==> src/rtl/reg_permute_pkg.sv <==
// Shared types for the register-permutation engine: FSM state encodings and mode constants.
// State encodings are visible on the phase debug port, so their values are fixed.
package reg_permute_pkg;

  typedef enum logic [1:0] {
    ST_IDLE    = 2'd0,
    ST_SAVE    = 2'd1,
    ST_MOVE    = 2'd2,
    ST_RESTORE = 2'd3
  } state_e;

  localparam logic MODE_SWAP   = 1'b0;
  localparam logic MODE_ROTATE = 1'b1;

endpackage

==> src/rtl/reg_permute_bank.sv <==
// NREG x WIDTH register array plus temp register; one indexed write port, one temp load port.
// Two combinational read ports (external and move-source); writes land on the next clk edge.
module reg_permute_bank #(
  parameter int WIDTH = 8,
  parameter int NREG  = 4,
  parameter int IDXW  = $clog2(NREG)
) (
  input  logic             clk,
  input  logic             reset_n,
  input  logic             wr_en,
  input  logic [IDXW-1:0]  wr_idx,
  input  logic [WIDTH-1:0] wr_data,
  input  logic             t_load,
  input  logic [WIDTH-1:0] t_data,
  input  logic [IDXW-1:0]  rd_idx,
  output logic [WIDTH-1:0] rd_data,
  input  logic [IDXW-1:0]  src_idx,
  output logic [WIDTH-1:0] src_data,
  output logic [WIDTH-1:0] t_out
);

  logic [WIDTH-1:0] regs_q [NREG];
  logic [WIDTH-1:0] regs_d [NREG];
  logic [WIDTH-1:0] t_q;
  logic [WIDTH-1:0] t_d;

  // Indices with no matching register never write, which drops out-of-range loads.
  always_comb begin
    regs_d = regs_q;
    for (int i = 0; i < NREG; i++) begin
      if (wr_en && (wr_idx == IDXW'(i))) begin
        regs_d[i] = wr_data;
      end
    end
    t_d = t_load ? t_data : t_q;
  end

  always_comb begin
    rd_data  = '0;
    src_data = '0;
    for (int i = 0; i < NREG; i++) begin
      if (rd_idx == IDXW'(i)) begin
        rd_data = regs_q[i];
      end
      if (src_idx == IDXW'(i)) begin
        src_data = regs_q[i];
      end
    end
  end

  assign t_out = t_q;

  always_ff @(posedge clk or negedge reset_n) begin
    if (!reset_n) begin
      for (int i = 0; i < NREG; i++) begin
        regs_q[i] <= '0;
      end
      t_q <= '0;
    end else begin
      regs_q <= regs_d;
      t_q    <= t_d;
    end
  end

endmodule

==> src/rtl/reg_permute_unit.sv <==
// Register-permutation engine: swap two registers (3 busy cycles) or rotate the bank left (NREG+1).
// start/load honoured only in IDLE; requests while busy are ignored, done/err are 1-cycle pulses.
module reg_permute_unit
  import reg_permute_pkg::*;
#(
  parameter int WIDTH = 8,
  parameter int NREG  = 4,
  parameter int IDXW  = $clog2(NREG)
) (
  input  logic             clk,
  input  logic             reset_n,
  input  logic             start,
  input  logic             mode,
  input  logic [IDXW-1:0]  idx_a,
  input  logic [IDXW-1:0]  idx_b,
  input  logic             load,
  input  logic [IDXW-1:0]  load_idx,
  input  logic [WIDTH-1:0] load_data,
  input  logic [IDXW-1:0]  rd_idx,
  output logic [WIDTH-1:0] rd_data,
  output logic             busy,
  output logic             done,
  output logic             err,
  output logic [1:0]       phase
);

  localparam logic [IDXW:0]   NREG_W    = (IDXW+1)'(NREG);
  localparam logic [IDXW-1:0] LAST_STEP = IDXW'(NREG - 2);
  localparam logic [IDXW-1:0] LAST_IDX  = IDXW'(NREG - 1);

  state_e           state_q, state_d;
  logic             mode_q, mode_d;
  logic [IDXW-1:0]  idx_a_q, idx_a_d;
  logic [IDXW-1:0]  idx_b_q, idx_b_d;
  logic [IDXW-1:0]  step_q, step_d;
  logic             done_q, done_d;
  logic             err_q, err_d;

  logic             wr_en;
  logic [IDXW-1:0]  wr_idx;
  logic [WIDTH-1:0] wr_data;
  logic             t_load;
  logic [IDXW-1:0]  src_idx;
  logic [WIDTH-1:0] src_data;
  logic [WIDTH-1:0] t_out;
  logic             req_ok;

  // One extra bit on the compare so a power-of-two NREG still rejects nothing spuriously.
  assign req_ok = (mode == MODE_ROTATE) ||
                  (({1'b0, idx_a} < NREG_W) && ({1'b0, idx_b} < NREG_W));

  always_comb begin
    state_d = state_q;
    mode_d  = mode_q;
    idx_a_d = idx_a_q;
    idx_b_d = idx_b_q;
    step_d  = step_q;
    done_d  = 1'b0;
    err_d   = 1'b0;
    wr_en   = 1'b0;
    wr_idx  = '0;
    wr_data = '0;
    t_load  = 1'b0;
    src_idx = '0;

    case (state_q)
      ST_IDLE: begin
        if (load) begin
          wr_en   = 1'b1;
          wr_idx  = load_idx;
          wr_data = load_data;
        end else if (start) begin
          if (req_ok) begin
            state_d = ST_SAVE;
            mode_d  = mode;
            idx_a_d = idx_a;
            idx_b_d = idx_b;
            step_d  = '0;
          end else begin
            err_d = 1'b1;
          end
        end
      end

      ST_SAVE: begin
        src_idx = (mode_q == MODE_ROTATE) ? '0 : idx_a_q;
        t_load  = 1'b1;
        state_d = ST_MOVE;
      end

      ST_MOVE: begin
        wr_en   = 1'b1;
        wr_data = src_data;
        if (mode_q == MODE_ROTATE) begin
          wr_idx  = step_q;
          src_idx = step_q + IDXW'(1);
          if (step_q == LAST_STEP) begin
            state_d = ST_RESTORE;
          end else begin
            step_d = step_q + IDXW'(1);
          end
        end else begin
          wr_idx  = idx_a_q;
          src_idx = idx_b_q;
          state_d = ST_RESTORE;
        end
      end

      ST_RESTORE: begin
        wr_en   = 1'b1;
        wr_idx  = (mode_q == MODE_ROTATE) ? LAST_IDX : idx_b_q;
        wr_data = t_out;
        state_d = ST_IDLE;
        done_d  = 1'b1;
      end

      default: state_d = ST_IDLE;
    endcase
  end

  always_ff @(posedge clk or negedge reset_n) begin
    if (!reset_n) begin
      state_q <= ST_IDLE;
      mode_q  <= MODE_SWAP;
      idx_a_q <= '0;
      idx_b_q <= '0;
      step_q  <= '0;
      done_q  <= 1'b0;
      err_q   <= 1'b0;
    end else begin
      state_q <= state_d;
      mode_q  <= mode_d;
      idx_a_q <= idx_a_d;
      idx_b_q <= idx_b_d;
      step_q  <= step_d;
      done_q  <= done_d;
      err_q   <= err_d;
    end
  end

  reg_permute_bank #(
    .WIDTH(WIDTH),
    .NREG (NREG),
    .IDXW (IDXW)
  ) u_bank (
    .clk     (clk),
    .reset_n (reset_n),
    .wr_en   (wr_en),
    .wr_idx  (wr_idx),
    .wr_data (wr_data),
    .t_load  (t_load),
    .t_data  (src_data),
    .rd_idx  (rd_idx),
    .rd_data (rd_data),
    .src_idx (src_idx),
    .src_data(src_data),
    .t_out   (t_out)
  );

  assign busy  = (state_q != ST_IDLE);
  assign done  = done_q;
  assign err   = err_q;
  assign phase = state_q;

endmodule

==> config.mk <==
export PLATFORM = asap7
export DESIGN_NAME = reg_permute_unit
export DESIGN_NICKNAME = d
export VERILOG_FILES = /design/src/rtl/reg_permute_pkg.sv /design/src/rtl/reg_permute_bank.sv /design/src/rtl/reg_permute_unit.sv
export SDC_FILE = /design/constraint.sdc
export NUM_CORES = 1
export LEC_CHECK = 0
export BUFFER_PORTS_ARGS = -buffer_cell BUFx3_ASAP7_75t_R
export CAP_MARGIN = 5
export CORE_ASPECT_RATIO = 1.2
export CORE_UTILIZATION = 46
export CORNER = TC
export CTS_BUF_LIST = BUFx8_ASAP7_75t_R
export DETAILED_ROUTE_END_ITERATION = 7
export GPL_TIMING_DRIVEN = 0
export PLACE_DENSITY = 0.66
export SYNTH_ARGS = -nofsm -noshare
export SYNTH_HDL_FRONTEND = slang
export SYNTH_SLANG_ARGS = --single-unit
==> constraint.sdc <==
# times in ps, capacitances in fF
create_clock -name clk -period 830 [get_ports clk]
set_clock_uncertainty 15 [all_clocks]
set_input_delay 166 -clock clk [delete_from_list [all_inputs] [get_ports clk]]
set_output_delay 166 -clock clk [all_outputs]
set_load 2 [all_outputs]
==> out/qor.yml <==
outcome:
  status: "completed"
place:
  gp_congestion: 0.5964
  place_hpwl_um: 776.5
  io_buffers: 31
  post-place-ws_ps: 327.2
sta:
  post-route-period-util_pct: 60.77
  setup_ws_ps: 325.6
  finalMaxSlewViolations: 0
  rsz0062_at_grt: "no"
  worstMarginPinSlew_ps: 166.3
  max_slew_margin_pct: 48.03
  final.setup.tns_ps: 0
  final-hold-violation-count: 0
  fmax_mhz: 1983
  setup_viol: 0
  min_period_ps: 504.4
worst_setup_path:
  r2r_end: "u_bank.regs_q[22]"
  criticalPathCategory: "primary input to output port"
  setup.worst_path.start_class: "primary input"
  reg2reg_from: "phase[0]"
  rr_worst_depth: 9
  cp_data_required_time_ps: 649
  path_max_fanout: 10
  crit_start: "rd_idx[1]"
  timing.reg2reg.setup_slack_ps: 437
  worstSetupEndpointType: "output port"
  critPathCapture: "rd_data[3]"
  arrival_ps: 323
synth:
  synthesis.area_um2: 46.67
  ys.flop_type: "DFFASRHQNx1"
  ys_types: 33
  ys_seq_area_share_pct: 40.61
  async_flop_share_pct: 100.0
  synth_area_per_cell_um2: 0.1357
  yosysWarnings: 1
  netlist_instances: 344
  synth_seq_cells: 50
die:
  die_w_um: 11.20
  pin_count: 34
  initial_core_util_pct: 47.35
  dieArea_um2: 145.9
  coreArea_um2: 98.56
  die_y_um: 13.03
  rows: 40
finish:
  fin_util_pct: 55.78
  diodes: 0
  synthToLayoutAreaGrowth_pct: 17.81
  drive_gt1_share_pct: 31.71
  layout_common_cells: "AO21x1 (51), OA21x2 (51), DFFASRHQNx1 (50), TIEHIx1 (50), NAND2x1 (43)"
  nets: 452
power:
  switching_share_pct: 42.13
  intPower_mw: 0.3309
  comb_power_share_pct: 62.4
  leakagePower_nw: 37.27
  power.share.clock_pct: 8.4
  p_per_area_nw_per_um2: 10400
  p_seq_share_pct: 29.2
  switchingPower_mw: 0.2409
  vdd_ir_drop_max_mv: 2.659
routing:
  num_vias: 3575
  wl_mm: 1.056
  highest_layer: "M5"
  m2Wirelength_um: 367
  firstDrtPassIters: 4
  drt_iter0_drc: 102
  antenna_left: 0
  viasPerCell: 6.982
  wl_m3_um: 565
  m4_wirelength_um: 102
  drc_errors: 0
  wl_per_cell_um: 2.063
clock_network:
  post_cts_resized: 0
  cts_tree: "done"
  cts_buffer_depth: 2
  cts.sinks: 50
  ctsHoldBuffers: 0
  clk_latency_ps: 50
  htree_levels: 2
  path_clk_slew_ps: 20
  cts-root-buf: "BUFx8"
  post-cts-setup-buffers: 0
  cts_made_buffers: 5
global_route:
  grt_pass1_wl_mm: 1.675
  grt_pass1_vias: 3284
  grt_max_degree: 51
  grtUsageTotal_pct: 9.180
  overflow: 0
min_path:
  hold_class: "flip-flop to flip-flop"
run:
  maxCapViolCount: 0
[worst max-delay path, stage by stage]
cell and delay, ps:
BUFx3 18, BUFx2 41, NAND2x1 13, OA211x2 37
AO21x1 25, BUFx3 21
[final cells by class]
cell class | count | area, um2
fillers | 556 | 43.58
multi-input cells | 234 | 23.65
flip-flops and latches | 50 | 18.95
repair buffers | 31 | 2.712
well taps | 80 | 2.333
tie cells | 51 | 2.231
plain buffers | 21 | 2.202
inverters | 37 | 1.779
clock buffers | 5 | 0.8748
clock inverters | 3 | 0.2479
[registers in the layout, indices dropped and copies added, names as in the netlist]
name / flops
step_q: 2
phase: 2
done: 1
u_bank.regs_q: 32
u_bank.t_out: 8
idx_b_q: 2
idx_a_q: 2
mode_q: 1
[per-layer routing]
metal	vias to the layer above	track usage, %
M5	0	1.880
M2	2000	20.49
M1	1319	-
M6	0	0
M4	26	2.033
M3	230	20.06
M7	-	0
[Yosys cell counts (7+ instances only)]
library cell	count	area, um2
INVx1	33	1.443
BUFx2	7	0.5103
OAI22x1	8	1.166
OAI21x1	8	0.9331
OA211x2	11	1.283
DFFASRHQNx1	50	18.95
AND3x1	10	0.8748
OA21x2	51	5.205
AOI22x1	8	1.166
NAND2x1	43	3.762
AO221x1	9	1.312
AND2x2	7	0.6124
NOR2x1	10	0.8748
AO21x1	51	4.461
[logic make-up after synthesis]
| kind of cell | Yosys count | share of synthesized area (%) |
|---|---|---|
| compound gates | 151 | 34.71 |
| flops | 50 | 40.61 |
| simple gates | 82 | 15.62 |
| xor+xnor | 1 | 0.3436 |
| other cells | 2 | 0.1874 |
| buf+inv | 58 | 8.529 |
[worst min-delay path by stage]
| stage | startpoint | endpoint | slack, ps | cells after the start |
|---|---|---|---|---|
| 2_1_floorplan | u_bank.t_out[0] | u_bank.t_out[0] | 40 | 1 |
| 3_5_place_dp | u_bank.t_out[3] | u_bank.t_out[3] | 42 | 1 |
| 6_report | u_bank.t_out[7] | u_bank.t_out[7] | 41 | 1 |
| 3_3_place_gp | u_bank.t_out[6] | u_bank.t_out[6] | 42 | 1 |
| 4_1_cts | u_bank.t_out[6] | u_bank.t_out[6] | 42 | 1 |
| 5_1_grt | u_bank.t_out[5] | u_bank.t_out[5] | 43 | 1 |
[power by group through the flow]
| stage | sequential (mW) | combinational [mW] | clock [mW] |
|---|---|---|---|
| final | 0.167 | 0.357 | 0.0481 |
| after global routing | 0.170 | 0.373 | 0.0508 |
| after CTS | 0.167 | 0.356 | 0.0485 |
| after detailed placement | 0.169 | 0.355 | 0 |
| after global placement | 0.169 | 0.353 | 0 |
| after floorplan | 0.163 | 0.306 | 0 |
[per-stage QoR]
stage / cells / area [um2] / power [mW] / hold WS [ps]
after detailed placement: 504 / 53.86 / 0.5239 / 42.25
after floorplan: 393 / 48.81 / 0.4687 / 40.09
after CTS: 512 / 54.98 / 0.5718 / 41.65
final: 512 / 54.98 / 0.5718 / 41.46
after global placement: 504 / 53.86 / 0.5218 / 41.93
after global routing: 512 / 54.98 / 0.5935 / 42.67
Note: power is estimated with default switching activity, not from simulation.
